Note: the PDK is modified. The flow below ran on IHP SG13G2 with a modified .lib file, in which the cells' delays, pin capacitances and power were randomly rescaled. The results are therefore not those of the original IHP SG13G2. The other PDK files (.lef, .gds, wire RC) are unchanged.

**config.mk**
```make
export PLATFORM = ihp-sg13g2
export DESIGN_NAME = branch_pc_unit
export DESIGN_NICKNAME = d
export VERILOG_FILES = /design/src/rtl/branch_pc_unit.sv
export SDC_FILE = /design/constraint.sdc
export NUM_CORES = 1
export LEC_CHECK = 0
export BUFFER_PORTS_ARGS = -buffer_cell sg13g2_buf_2
export CAP_MARGIN = 20
export CORE_MARGIN = 20
export CORE_UTILIZATION = 35
export CTS_BUF_LIST = sg13g2_buf_4 sg13g2_buf_8
export CTS_CLUSTER_SIZE = 7
export DETAILED_ROUTE_END_ITERATION = 7
export GPL_TIMING_DRIVEN = 1
export LIB_FILES = /design/modified/sg13g2_stdcell_typ_1p20V_25C.lib
export SLEW_MARGIN = 25
export SYNTH_ARGS = -nofsm -noshare
export SYNTH_HDL_FRONTEND = slang
export SYNTH_SLANG_ARGS = --single-unit
```
**constraint.sdc**
```tcl
create_clock -name clk -period 3.4 [get_ports clk]
set_input_delay 0.34 -clock clk [delete_from_list [all_inputs] [get_ports clk]]
set_output_delay 0.34 -clock clk [all_outputs]
set_load 0.02 [all_outputs]
```
**src/rtl/branch_pc_unit.sv**
```systemverilog
// Program counter and next-PC resolution for the single-cycle MIPS core.
// Optional macro BRANCH_DELAY_SLOT_EN delays every redirect by one instruction (delay slot).
module branch_pc_unit #(
    parameter logic [31:0] RESET_PC = 32'h0000_3000
) (
    input  logic        clk,
    input  logic        reset,
    input  logic        stall,
    input  logic [2:0]  br_type,
    input  logic [1:0]  zero,
    input  logic [15:0] imm16,
    input  logic [25:0] j_index,
    input  logic [31:0] jr_target,
    output logic [31:0] pc,
    output logic [31:0] pc_plus4,
    output logic [31:0] link_addr,
    output logic        branch_taken,
    output logic        misalign_err
);

    localparam logic [2:0] BR_SEQ  = 3'b000;
    localparam logic [2:0] BR_BEQ  = 3'b001;
    localparam logic [2:0] BR_BNE  = 3'b010;
    localparam logic [2:0] BR_BGTZ = 3'b011;
    localparam logic [2:0] BR_BLEZ = 3'b100;
    localparam logic [2:0] BR_BLTZ = 3'b101;
    localparam logic [2:0] BR_J    = 3'b110;
    localparam logic [2:0] BR_JR   = 3'b111;

    localparam logic [1:0] FLAG_NEG  = 2'b00;
    localparam logic [1:0] FLAG_ZERO = 2'b01;
    localparam logic [1:0] FLAG_POS  = 2'b10;

    logic [31:0] pc_reg;
    logic        misalign_reg;
    logic [31:0] branch_offset;
    logic [31:0] target;
    logic        misalign_set;

    assign pc            = pc_reg;
    assign misalign_err  = misalign_reg;
    assign pc_plus4      = pc_reg + 32'd4;
    assign branch_offset = {{14{imm16[15]}}, imm16, 2'b00};
    assign misalign_set  = (br_type == BR_JR) && (jr_target[1:0] != 2'b00);

    // Flag 2'b11 matches none of the comparisons below, so conditionals fall through untaken.
    always_comb begin
        branch_taken = 1'b0;
        case (br_type)
            BR_SEQ:  branch_taken = 1'b0;
            BR_BEQ:  branch_taken = (zero == FLAG_ZERO);
            BR_BNE:  branch_taken = (zero == FLAG_NEG) || (zero == FLAG_POS);
            BR_BGTZ: branch_taken = (zero == FLAG_POS);
            BR_BLEZ: branch_taken = (zero == FLAG_NEG) || (zero == FLAG_ZERO);
            BR_BLTZ: branch_taken = (zero == FLAG_NEG);
            BR_J:    branch_taken = 1'b1;
            BR_JR:   branch_taken = 1'b1;
            default: branch_taken = 1'b0;
        endcase
    end

    always_comb begin
        target = pc_plus4 + branch_offset;
        case (br_type)
            BR_J:    target = {pc_plus4[31:28], j_index, 2'b00};
            BR_JR:   target = {jr_target[31:2], 2'b00};
            default: target = pc_plus4 + branch_offset;
        endcase
    end

`ifdef BRANCH_DELAY_SLOT_EN
    typedef enum logic {
        IDLE    = 1'b0,
        PENDING = 1'b1
    } ds_state_t;

    ds_state_t   state_reg;
    logic [31:0] pending_target_reg;

    assign link_addr = pc_reg + 32'd8;

    // A redirect seen while PENDING sits in the delay slot and is dropped.
    always_ff @(posedge clk) begin
        if (reset) begin
            pc_reg             <= RESET_PC;
            misalign_reg       <= 1'b0;
            state_reg          <= IDLE;
            pending_target_reg <= 32'd0;
        end else if (!stall) begin
            if (misalign_set) begin
                misalign_reg <= 1'b1;
            end
            case (state_reg)
                IDLE: begin
                    pc_reg <= pc_plus4;
                    if (branch_taken) begin
                        pending_target_reg <= target;
                        state_reg          <= PENDING;
                    end
                end
                PENDING: begin
                    pc_reg    <= pending_target_reg;
                    state_reg <= IDLE;
                end
                default: begin
                    pc_reg    <= pc_plus4;
                    state_reg <= IDLE;
                end
            endcase
        end
    end
`else
    logic [31:0] pc_next;

    assign link_addr = pc_plus4;
    assign pc_next   = branch_taken ? target : pc_plus4;

    always_ff @(posedge clk) begin
        if (reset) begin
            pc_reg       <= RESET_PC;
            misalign_reg <= 1'b0;
        end else if (!stall) begin
            pc_reg <= pc_next;
            if (misalign_set) begin
                misalign_reg <= 1'b1;
            end
        end
    end
`endif

endmodule

```
**ihp-sg13g2_excerpts/config.mk**
```make
# From ihp-sg13g2/config.mk (excerpt)
# A value set with ?= is a default, which the design's own settings replace.
export DONT_USE_CELLS += \
sg13g2_lgcp_1 \
sg13g2_sighold \
sg13g2_slgcp_1 \
sg13g2_dfrbp_2
export MIN_ROUTING_LAYER    ?= Metal2
export MAX_ROUTING_LAYER    ?= Metal5
```
**ihp-sg13g2_excerpts/tech.lef**
```lef
# From ihp-sg13g2/lef/sg13g2_tech.lef (excerpt)
LAYER Metal1
  TYPE ROUTING ;
  DIRECTION HORIZONTAL ;
  PITCH 0.42 ;
  WIDTH 0.16 ;
END Metal1
LAYER Metal2
  TYPE ROUTING ;
  DIRECTION VERTICAL ;
  PITCH 0.48 ;
  WIDTH 0.20 ;
END Metal2
LAYER Metal3
  TYPE ROUTING ;
  DIRECTION HORIZONTAL ;
  PITCH 0.42 ;
  WIDTH 0.20 ;
END Metal3
LAYER Metal4
  TYPE ROUTING ;
  DIRECTION VERTICAL ;
  PITCH 0.48 ;
  WIDTH 0.20 ;
END Metal4
LAYER Metal5
  TYPE ROUTING ;
  DIRECTION HORIZONTAL ;
  PITCH 0.42 ;
  WIDTH 0.20 ;
END Metal5
# From ihp-sg13g2/lef/sg13g2_stdcell.lef (excerpt)
SITE CoreSite
  CLASS CORE ;
  SIZE 0.48 BY 3.78 ;
END CoreSite
```
**ihp-sg13g2_excerpts/setRC.tcl**
```tcl
# From ihp-sg13g2/setRC.tcl (excerpt)
# Resistance in kohm and capacitance in pF, per um of wire. Final timing uses extracted values instead.
set_layer_rc -layer Metal2 -resistance 2.53519E-03 -capacitance 1.69121E-04
set_layer_rc -layer Metal3 -resistance 1.54329E-03 -capacitance 1.82832E-04
set_layer_rc -layer Metal4 -resistance 6.31424E-04 -capacitance 1.66454E-04
set_layer_rc -layer Metal5 -resistance 6.84051E-04 -capacitance 8.57431E-05
set_wire_rc -signal -resistance 2.07259E-03 -capacitance 1.73072E-04
set_wire_rc -clock -resistance 2.48603E-03 -capacitance 1.44812E-04
```
**ihp-sg13g2_excerpts/modified/cells.lib**
```liberty
/* modified .lib: these are not the original PDK's values */
/* Excerpt of the modified library that the flow read. Cells: for some kinds of gate, the type with
   the most instances after synthesis. Some cells of the worst setup path after layout are included.
   Some of that path's arcs have their delay table, with only the index points near the path's slews
   and loads. Where several tables fit an arc's edges, the slowest sets its delay; tables that set
   no delay on this path are left out. The other tables are samples, cut to their first index
   points. Everything else is left out. */
/* /design/modified/sg13g2_stdcell_typ_1p20V_25C.lib (modified) */
library (sg13g2_stdcell_typ_1p20V_25C) {
  delay_model : table_lookup;
  capacitive_load_unit (1,pf);
  leakage_power_unit : "1pW";
  time_unit : "1ns";
  voltage_unit : "1V";
  nom_voltage : 1.2;
  power_lut_template (POWER_7x7ds1) {
    variable_1 : input_transition_time;
    variable_2 : total_output_net_capacitance;
  }
  lu_table_template (TIMING_DELAY_7x7ds1) {
    variable_1 : input_net_transition;
    variable_2 : total_output_net_capacitance;
  }
  power_lut_template (passive_POWER_7x1ds1) {
    variable_1 : input_transition_time;
  }
  cell (sg13g2_a21oi_1) {
    area : 9.072;
    cell_leakage_power : 137.372;
    pin (Y) {
      direction : "output";
      function : "!((A1*A2)+B1)";
    }
    pin (A1) {
      direction : "input";
      capacitance : 0.00310434;
    }
    pin (A2) {
      direction : "input";
      capacitance : 0.00314097;
    }
    pin (B1) {
      direction : "input";
      capacitance : 0.00296464;
    }
  }
  cell (sg13g2_a22oi_1) {
    area : 10.8486;
    pin (Y) {
      direction : "output";
      function : "!((A1*A2)+(B1*B2))";
      timing () {
        related_pin : "A1";
        timing_sense : negative_unate;
        timing_type : combinational;
        when : "(A2 * B1)";
        cell_rise (TIMING_DELAY_7x7ds1) {
          index_1 ("0.0186, 0.0966");
          index_2 ("0.001, 0.0234");
          values ( \
            "0.0421787, 0.144729", \
            "0.0639818, 0.170708" \
          );
        }
      }
    }
    pin (A1) {
      direction : "input";
      capacitance : 0.00319672;
    }
    pin (A2) {
      direction : "input";
      capacitance : 0.00318856;
    }
    pin (B1) {
      direction : "input";
      capacitance : 0.00312901;
    }
    pin (B2) {
      direction : "input";
      capacitance : 0.00310585;
    }
  }
  cell (sg13g2_and2_1) {
    area : 9.072;
    cell_leakage_power : 217.424;
    pin (X) {
      direction : "output";
      function : "(A*B)";
      timing () {
        related_pin : "A";
        timing_sense : positive_unate;
        timing_type : combinational;
        cell_fall (TIMING_DELAY_7x7ds1) {
          index_1 ("0.0186, 0.0966, 0.174");
          index_2 ("0.001, 0.0234, 0.039");
          values ( \
            "0.0298817, 0.0595179, 0.0780277", \
            "0.0476669, 0.078042, 0.0966264", \
            "0.0587521, 0.0899765, 0.108671" \
          );
        }
      }
    }
    pin (A) {
      direction : "input";
      capacitance : 0.0020849;
    }
    pin (B) {
      direction : "input";
      capacitance : 0.00207962;
    }
  }
  cell (sg13g2_buf_1) {
    area : 7.2576;
    cell_leakage_power : 190.848;
    pin (X) {
      direction : "output";
      function : "A";
      timing () {
        related_pin : "A";
        timing_sense : positive_unate;
        timing_type : combinational;
        cell_fall (TIMING_DELAY_7x7ds1) {
          index_1 ("0.0186, 0.0966, 0.174, 0.3294");
          index_2 ("0.001, 0.0234, 0.039");
          values ( \
            "0.0495364, 0.101418, 0.134208", \
            "0.0803524, 0.133608, 0.16646", \
            "0.0990957, 0.153656, 0.186611", \
            "0.124761, 0.182914, 0.215779" \
          );
        }
      }
      internal_power () {
        related_pin : "A";
        rise_power (POWER_7x7ds1) {
          index_1 ("0.0186, 0.0966");
          index_2 ("0.001, 0.0234");
          values ( \
            "0.00908593, 0.00973783", \
            "0.00865445, 0.00918878" \
          );
        }
      }
    }
    pin (A) {
      direction : "input";
      capacitance : 0.00203705;
    }
  }
  cell (sg13g2_dfrbpq_1) {
    area : 48.9888;
    cell_leakage_power : 1138.45;
    pin (Q) {
      direction : "output";
      function : "IQ";
      timing () {
        related_pin : "CLK";
        timing_sense : non_unate;
        timing_type : rising_edge;
        cell_rise (TIMING_DELAY_7x7ds1) {
          index_1 ("0.0186, 0.0966, 0.174");
          index_2 ("0.001, 0.0234, 0.039");
          values ( \
            "0.140681, 0.1994, 0.238385", \
            "0.174495, 0.233732, 0.272821", \
            "0.197597, 0.256725, 0.295804" \
          );
        }
      }
    }
    pin (CLK) {
      direction : "input";
      capacitance : 0.00213265;
      internal_power () {
        rise_power (passive_POWER_7x1ds1) {
          index_1 ("0.0186, 0.0966, 0.174");
          values ( \
            "0.0174539, 0.0168436, 0.0168853" \
          );
        }
      }
    }
    pin (D) {
      direction : "input";
      capacitance : 0.00109311;
    }
    pin (RESET_B) {
      direction : "input";
      capacitance : 0.00391673;
    }
    ff (IQ,IQN) {
      clear : "RESET_B'";
      clocked_on : "CLK";
      next_state : "D";
    }
  }
  cell (sg13g2_inv_1) {
    area : 5.4432;
    cell_leakage_power : 116.556;
    pin (Y) {
      direction : "output";
      function : "!(A)";
      timing () {
        related_pin : "A";
        timing_sense : negative_unate;
        timing_type : combinational;
        cell_rise (TIMING_DELAY_7x7ds1) {
          index_1 ("0.0186, 0.0966");
          index_2 ("0.001, 0.0234, 0.039");
          values ( \
            "0.0141896, 0.0585789, 0.0884145", \
            "0.027485, 0.0878915, 0.118916" \
          );
        }
      }
    }
    pin (A) {
      direction : "input";
      capacitance : 0.0030395;
    }
  }
  cell (sg13g2_mux2_1) {
    area : 18.144;
    cell_leakage_power : 288.217;
    pin (X) {
      direction : "output";
      function : "(!S*A0)+(S*A1)";
      timing () {
        related_pin : "S";
        timing_sense : negative_unate;
        timing_type : combinational;
        when : "(A0 * !A1)";
        cell_fall (TIMING_DELAY_7x7ds1) {
          index_1 ("0.0186, 0.0966, 0.174");
          index_2 ("0.001, 0.0234");
          values ( \
            "0.12336, 0.182169", \
            "0.153073, 0.211817", \
            "0.172007, 0.230646" \
          );
        }
      }
    }
    pin (A0) {
      direction : "input";
      capacitance : 0.00214102;
    }
    pin (A1) {
      direction : "input";
      capacitance : 0.00222115;
    }
    pin (S) {
      direction : "input";
      capacitance : 0.00388874;
    }
  }
  cell (sg13g2_nand2_1) {
    area : 7.2576;
    cell_leakage_power : 153.554;
    pin (Y) {
      direction : "output";
      function : "!(A*B)";
    }
    pin (A) {
      direction : "input";
      capacitance : 0.00202015;
    }
    pin (B) {
      direction : "input";
      capacitance : 0.00208468;
    }
  }
  cell (sg13g2_nand3_1) {
    area : 9.072;
    pin (Y) {
      direction : "output";
      function : "!(A*B*C)";
      timing () {
        related_pin : "A";
        timing_sense : negative_unate;
        timing_type : combinational;
        cell_fall (TIMING_DELAY_7x7ds1) {
          index_1 ("0.0966, 0.174");
          index_2 ("0.001, 0.0234");
          values ( \
            "0.0513712, 0.16064", \
            "0.0633686, 0.186723" \
          );
        }
      }
    }
    pin (A) {
      direction : "input";
      capacitance : 0.00201584;
    }
    pin (B) {
      direction : "input";
      capacitance : 0.00210664;
    }
    pin (C) {
      direction : "input";
      capacitance : 0.00208542;
    }
  }
  cell (sg13g2_nor2_1) {
    area : 7.2576;
    cell_leakage_power : 90.3866;
    pin (Y) {
      direction : "output";
      function : "!(A+B)";
    }
    pin (A) {
      direction : "input";
      capacitance : 0.00243254;
    }
    pin (B) {
      direction : "input";
      capacitance : 0.00233525;
    }
  }
  cell (sg13g2_nor4_1) {
    area : 10.8864;
    pin (Y) {
      direction : "output";
      function : "!(A+B+C+D)";
      timing () {
        related_pin : "B";
        timing_sense : negative_unate;
        timing_type : combinational;
        cell_rise (TIMING_DELAY_7x7ds1) {
          index_1 ("0.0186, 0.0966, 0.174, 0.3294");
          index_2 ("0.001, 0.0234, 0.039");
          values ( \
            "0.0865589, 0.294696, 0.437625", \
            "0.106107, 0.315203, 0.458599", \
            "0.11918, 0.331587, 0.475283", \
            "0.13762, 0.362861, 0.507243" \
          );
        }
      }
    }
    pin (A) {
      direction : "input";
      capacitance : 0.0023894;
    }
    pin (B) {
      direction : "input";
      capacitance : 0.0024024;
    }
    pin (C) {
      direction : "input";
      capacitance : 0.00237786;
    }
    pin (D) {
      direction : "input";
      capacitance : 0.00226607;
    }
  }
  cell (sg13g2_o21ai_1) {
    area : 9.072;
    cell_leakage_power : 245.682;
    pin (Y) {
      direction : "output";
      function : "!((A1+A2)*B1)";
      timing () {
        related_pin : "A1";
        timing_sense : negative_unate;
        timing_type : combinational;
        cell_rise (TIMING_DELAY_7x7ds1) {
          index_1 ("0.0186, 0.0966, 0.174");
          index_2 ("0.001, 0.0234");
          values ( \
            "0.0447838, 0.14983", \
            "0.0638834, 0.171541", \
            "0.0763023, 0.190123" \
          );
        }
      }
    }
    pin (A1) {
      direction : "input";
      capacitance : 0.0023938;
    }
    pin (A2) {
      direction : "input";
      capacitance : 0.00237183;
    }
    pin (B1) {
      direction : "input";
      capacitance : 0.00227884;
    }
  }
  cell (sg13g2_or2_1) {
    area : 9.072;
    cell_leakage_power : 203.364;
    pin (X) {
      direction : "output";
      function : "(A+B)";
      timing () {
        related_pin : "A";
        timing_sense : positive_unate;
        timing_type : combinational;
        cell_rise (TIMING_DELAY_7x7ds1) {
          index_1 ("0.0186, 0.0966");
          index_2 ("0.001, 0.0234");
          values ( \
            "0.028747, 0.0623939", \
            "0.0477005, 0.0816143" \
          );
        }
      }
    }
    pin (A) {
      direction : "input";
      capacitance : 0.00229594;
    }
    pin (B) {
      direction : "input";
      capacitance : 0.00213632;
    }
  }
  cell (sg13g2_tiehi) {
    area : 7.2576;
    cell_leakage_power : 91.1638;
    pin (L_HI) {
      direction : "output";
      function : "1";
    }
  }
  cell (sg13g2_xnor2_1) {
    area : 14.5152;
    cell_leakage_power : 424.592;
    pin (Y) {
      direction : "output";
      function : "!(A^B)";
      timing () {
        related_pin : "B";
        timing_sense : non_unate;
        timing_type : combinational;
        cell_rise (TIMING_DELAY_7x7ds1) {
          index_1 ("0.0186, 0.0966");
          index_2 ("0.001, 0.0234, 0.039, 0.0648");
          values ( \
            "0.0254556, 0.0973134, 0.145926, 0.226183", \
            "0.0407371, 0.11676, 0.165529, 0.24585" \
          );
        }
      }
      internal_power () {
        related_pin : "B";
        rise_power (POWER_7x7ds1) {
          index_1 ("0.0186, 0.0966, 0.174");
          index_2 ("0.001, 0.0234, 0.039");
          values ( \
            "0.0113752, 0.0113279, 0.0110698", \
            "0.010893, 0.0111184, 0.0110636", \
            "0.010901, 0.0111384, 0.0110597" \
          );
        }
      }
    }
    pin (A) {
      direction : "input";
      capacitance : 0.00444121;
    }
    pin (B) {
      direction : "input";
      capacitance : 0.00401976;
    }
  }
}
```
(results with the modified .lib)
### After elaboration in Yosys (flattened, before gate mapping)

Index checks and enable logic that the tools add are counted.

| word-level totals | value |
|---|---|
| bits in registers | 33 |
| output and inout bits | 98 |

| operators by class | value |
|---|---|
| $add $sub $neg | 2 |
| equality and inequality tests | 9 |
| muxes and demuxes | 3 |
| bitwise operators | 1 |
| reductions and logical operators | 8 |

Operators with widths:

| cell | count |
|---|---|
| $pmux W32 S2 | 1 |
| $add A32 B3 Y32 const B | 1 |
| $add A32 B32 Y32 | 1 |
| $mux W32 | 1 |
| $eq A3 B3 Y1 const B | 4 |
| $pmux W1 S7 | 1 |
| $eq A3 B2 Y1 const B | 2 |
| $eq A3 B1 Y1 const B | 1 |
| $logic_not A3 Y1 | 1 |
| $eq A2 B1 Y1 const B | 1 |
| $eq A2 B2 Y1 const B | 1 |
| $logic_not A2 Y1 | 1 |
| $logic_or A1 B1 Y1 | 2 |
| $reduce_and A2 Y1 | 1 |
| $reduce_bool A2 Y1 | 1 |
| $reduce_or A2 Y1 | 1 |
| $logic_and A1 B1 Y1 | 1 |
| $not A1 Y1 | 1 |

### Logic depth before layout (Yosys ltp)

| depth | value |
|---|---|
| word-level depth | 4 |
| depth in mapped cells | 19 |
| gate-level depth less buffers | 13 |

### Worst setup path before layout

No wires, ideal clock.

| timing | value |
|---|---|
| path kind | register to register |
| start | reg pc_reg[5] (netlist: pc[5]) |
| end | reg pc_reg[31] (netlist: pc[31]) |
| data arrival time | 1.633 ns |
| data required time | 3.296 ns |
| path slack | 1.664 ns |
| cell stages (with the launch flop) | 18 |
| period minus slack after synthesis | 1.736 ns |
| cell sequence | dfrbpq_1 buf_8 nand4_1 buf_4 nor3_2 buf_8 xnor2_1 mux2_1 and3_1 a221oi_1 o21ai_1 a21o_2 buf_8 nor4_1 a21oi_1 xnor2_1 a221oi_1 a21o_1 |

| between the ends | value |
|---|---|
| word-level cells in the longest chain between the ends | 4 |

Ends and longest elaborated chain:

| item | line | source |
|---|---|---|
| start: declaration | 34 | `logic [31:0] pc_reg;` |
| start signal: assignment | 123 | `pc_reg <= pc_next;` |
| $add A32 B3 Y32 (*) | 42 | `assign pc_plus4 = pc_reg + 32'd4;` |
| $add A32 B32 Y32 | 67 | `default: target = pc_plus4 + branch_offset;` |
| $pmux W32 S2 | 64 | `case (br_type)` |
| $mux W32 (*) | 116 | `assign pc_next = branch_taken ? target : pc_plus4;` |

Every way passes the cells marked *; elsewhere a longest branch is shown, timed or not.
A chain may end at the register's enable or synchronous reset.

### Worst setup path after layout

| timing | value |
|---|---|
| start | reg pc_reg[5] (netlist: pc[5]) |
| end | reg pc_reg[26] (netlist: pc[26]) |

Same word-level chain as after synthesis.

### The excerpt's cells in the synthesized netlist

Instances and area:

| library cell | count | area (sq um) |
|---|---|---|
| buf_1 | 86 | 624.2 |
| nor2_1 | 74 | 537.1 |
| a21oi_1 | 67 | 607.8 |
| o21ai_1 | 67 | 607.8 |
| nand2_1 | 62 | 450.0 |
| xnor2_1 | 60 | 870.9 |
| and2_1 | 39 | 353.8 |
| inv_1 | 39 | 212.3 |
| dfrbpq_1 | 31 | 1518.7 |
| mux2_1 | 25 | 453.6 |
| nand3_1 | 21 | 190.5 |
| a22oi_1 | 16 | 173.6 |
| nor4_1 | 11 | 119.8 |
| or2_1 | 7 | 63.5 |
| tiehi | 1 | 7.3 |
| other types (22) | 200 | 2387.8 |
| total | 806 | 9178.4 |

### Slew, load and delay along the final worst setup path

Loads are pin plus wire capacitance. Wire resistance can move a delay away from a plain table lookup.

| start of the path | value |
|---|---|
| path kind | register to register |
| clock arrival at the launching flip-flop | 0.1538 ns |

Arcs:

| library cell | arc | edge in and out | wire delay to the input (ns) | input transition (ns) | fanout | load (pF) | arc delay (ns) |
|---|---|---|---|---|---|---|---|
| dfrbpq_1 | CLK->Q | rise->rise | 0.0000 | 0.0220 | 8 | 0.0319 | 0.2218 |
| nand4_1 | D->Y | rise->fall | 0.0002 | 0.1213 | 5 | 0.0290 | 0.2522 |
| nor4_1 | B->Y | fall->rise | 0.0008 | 0.2505 | 8 | 0.0355 | 0.4580 |
| nand2_1 | B->Y | rise->fall | 0.0009 | 0.4919 | 1 | 0.0048 | 0.1007 |
| xnor2_1 | B->Y | fall->rise | 0.0000 | 0.0690 | 7 | 0.0245 | 0.1132 |
| nand3_1 | A->Y | rise->fall | 0.0003 | 0.1228 | 1 | 0.0036 | 0.0686 |
| a21o_1 | A1->X | fall->fall | 0.0000 | 0.0521 | 2 | 0.0063 | 0.0936 |
| and2_1 | A->X | fall->fall | 0.0001 | 0.0285 | 2 | 0.0068 | 0.0398 |
| buf_1 | A->X | fall->fall | 0.0000 | 0.0164 | 8 | 0.0361 | 0.1269 |
| buf_1 | A->X | fall->fall | 0.0007 | 0.1099 | 5 | 0.0236 | 0.1372 |
| a22oi_1 | A1->Y | fall->rise | 0.0004 | 0.0750 | 2 | 0.0080 | 0.0910 |
| mux2_1 | S->X | rise->fall | 0.0000 | 0.0818 | 1 | 0.0048 | 0.1575 |
| xnor2_1 | B->Y | fall->rise | 0.0000 | 0.0364 | 1 | 0.0038 | 0.0381 |
| nor4_1 | D->Y | rise->fall | 0.0000 | 0.0378 | 1 | 0.0030 | 0.0288 |
| nor4_1 | B->Y | fall->rise | 0.0000 | 0.0457 | 1 | 0.0018 | 0.1006 |

| end of the path | value |
|---|---|
| data arrival time | 2.1853 ns |
| data required time | 3.4364 ns |
| path slack | 1.2511 ns |

(results with the modified .lib)
==> flow_summary_export.csv <==
group,metric,value,unit
timing,worst_slew_pin_slew,492,ps
die,dieArea,40800,um2
setup_path,crit_top_cell,"nor4_1",
cells_and_area,diodes,0,
cells_and_area,layout-drive-gt1-share,20.1,%
setup_path,crit_arrival,2190,ps
run_status,outcome,"finished, final reports clean",
clocking,cts_inserted_buffers,9,
setup_path,required,3440,ps
clocking,cts_tree,"built",
global_routing,grt_max_degree,9,
yosys,syn_inst,806,
drt,routed_via_density,5.98,
cells_and_area,fin_area,10600,um2
setup_path,slowest_delay,460,ps
clocking,cts-resized-gates,0,
setup_path,end_kind,"register",
yosys,synth-warning-count,1,
timing,min_period,2150,ps
drt,wirelength,25900,um
die,die_w,202,um
die,die_h,202,um
timing,clock_skew,3.47,ps
drt,drc,0,
placement,place_congestion,0.555,
clocking,cts.sinks,31,
yosys,synth_common_cells,"86 x buf_1, 74 x nor2_1, 67 x a21oi_1, 67 x o21ai_1, 62 x nand2_1",
setup_path,cp_cell_sequence,"nand4_1, nor4_1, nand2_1, xnor2_1, nand3_1, a21o_1, and2_1, buf_1, buf_1, a22oi_1, mux2_1, xnor2_1, nor4_1, nor4_1",
die,tap_cells,0,
timing,drv_slew,0,
timing,setup_tns,0,ps
setup_path,path_max_fanout,8,
pwr,powerDensity,173,nW/um2
yosys,synth.most_common_cell,"buf_1",
drt,num_vias,5769,
cells_and_area,nets,1047,
yosys,ys_ff_latch,31,
drt,postRouteAntennaNets,0,
clocking,postCtsSetupRepairBufs,0,
timing,finalHoldWorstSlack,240,ps
timing,fin_ws,1250,ps
yosys,yosysTopAreaCell,"dfrbpq_1",
placement,port_buffers,173,
job,cap_violations,0,
timing,max_slew_margin,80.4,%
placement,dpl.hpwl,21900,um
drt,wl_metal3,12000,um
cells_and_area,n_fill_cell,1719,
clocking,insertion_delay,160,ps
timing,final_hold_viol_count,0,
clocking,hold_buffers,0,
timing,fmax,465,MHz
die,ios,180,
global_routing,grt_pass1_vias,5717,
timing,setup_viol,0,
yosys,synth_area,9180,um2
yosys,ys_top_cells_by_area,"dfrbpq_1 17%, xnor2_1 9.5%, buf_1 6.8%",
clocking,clock-root-buffer,"buf_8",
drt,route.metal4.wl,625,um
drt,firstDrtPassIters,4,
placement,placed_area,10400,um2
yosys,ys_seq_area_share,16.5,%
timing,drv_fanout,0,
placement,dp_slack,1280,ps
pwr,ir_drop,4330,uV
clocking,clk_pin_slew,20,ps
setup_path,critPathSlowestCell,"nor4_1",
worst_hold_path,hold_path.class,"reg -> reg",
cells_and_area,largest_reg_flops,30,
global_routing,antenna_found_initial,0,
yosys,synth_ff_type,"dfrbpq_1",
clocking,cts_buffer_depth,2,
die,start_util,35.7,%
drt,drtIter0Drc,295,
timing,rsz0062_at_grt,"no",
yosys,ys_types,37,
clocking,htreeDepth,3,
cells_and_area,area_growth,15.5,%
die,core,25700,um2
die,fp-row-count,42,
drt,wl_per_cell,26.9,um
pwr,power,1840,uW
setup_path,cp-start-kind,"register",
pwr,p_leak,1.56,uW
timing,period_share,63.2,%
global_routing,grt_pass1_wl,39000,um
global_routing,track_usage,8.25,%
drt,metal2_length,13300,um
setup_path,worst-setup-path-type,"reg -> reg",
global_routing,overflow,0,
yosys,syn_avg_cell_area,11.4,um2
yosys,synth_top_area_share,16.5,%
## worst paths after layout
path,start,to,slack [ps],depth (start not counted)
min reg2reg,misalign_err,misalign_err,240,2
min,misalign_err,misalign_err,240,2
max reg2reg,pc[5],pc[26],1250,14
max,pc[5],pc[26],1250,14
## critical path: cells and delay by family (launching register included)
kind                   cells  cell delay (ps)
flip-flops                 1              220
AO/OA/AOI/OAI              2              180
AND/OR/NAND/NOR            7             1050
XOR/XNOR                   2              150
buffers and inverters      2              270
multiplexers               1              160
## report_power, final
part	switching [uW]	internal, uW	total (uW)
combinational	270	301	571
clock	106	310	417
sequential	21.0	830	851
total	397	1440	1840
## routing by layer
layer,part of all wire [%],vias to the layer above,global-route usage [%]
Metal4,2.4,0,0
Metal2,51,2658,19.9
Metal3,46,125,13.7
Metal1,-,2986,-
Metal5,0,-,0
## per-stage QoR
step / instances / utilization, %
finish: 964 / 41.3
global route: 964 / 41.3
CTS: 964 / 41.3
detailed placement: 954 / 40.4
global placement: 954 / 40.4
floorplan: 841 / -
## layout by cell type, fill, tap and decap left out, types with 4 or more instances in the layout
| master | instances |
|---|---|
| nor3_1 | 23 |
| inv_1 | 40 |
| buf_8 | 9 |
| or2_1 | 7 |
| buf_1 | 57 |
| tiehi | 31 |
| nor2_1 | 74 |
| nand2_1 | 62 |
| and2_1 | 39 |
| a21oi_1 | 67 |
| nand4_1 | 16 |
| and3_1 | 4 |
| xnor2_1 | 60 |
| a221oi_1 | 19 |
| nor2b_1 | 20 |
| buf_2 | 173 |
| o21ai_1 | 67 |
| nand3_1 | 21 |
| tielo | 6 |
| nor4_1 | 11 |
| mux2_1 | 25 |
| or3_1 | 5 |
| and4_1 | 6 |
| dfrbpq_1 | 31 |
| a21o_1 | 18 |
| a22oi_1 | 16 |
| xor2_1 | 19 |
| nand2b_1 | 22 |
## layout make-up
cell class / instances / area (um2) / area share, %
Clock inverter: 1 / 5.44 / 0.0514
Tie cell: 37 / 269 / 2.53
Clock buffer: 9 / 212 / 2.00
Timing Repair Buffer: 230 / 1980 / 18.7
Multi-Input combinational cell: 617 / 6400 / 60.4
Sequential cell: 31 / 1520 / 14.3
Inverter: 39 / 212 / 2.00
## cells by family after synthesis
family	Yosys count	share of synthesized area (%)
XOR/XNOR	79	12.5
AND/OR/NAND/NOR	324	31.3
buffers and inverters	156	13.6
other	2	0.158
multiplexers	25	4.94
AO/OA/AOI/OAI	189	20.9
flip-flops	31	16.5
No activity file was read; power rests on OpenSTA's default activity.
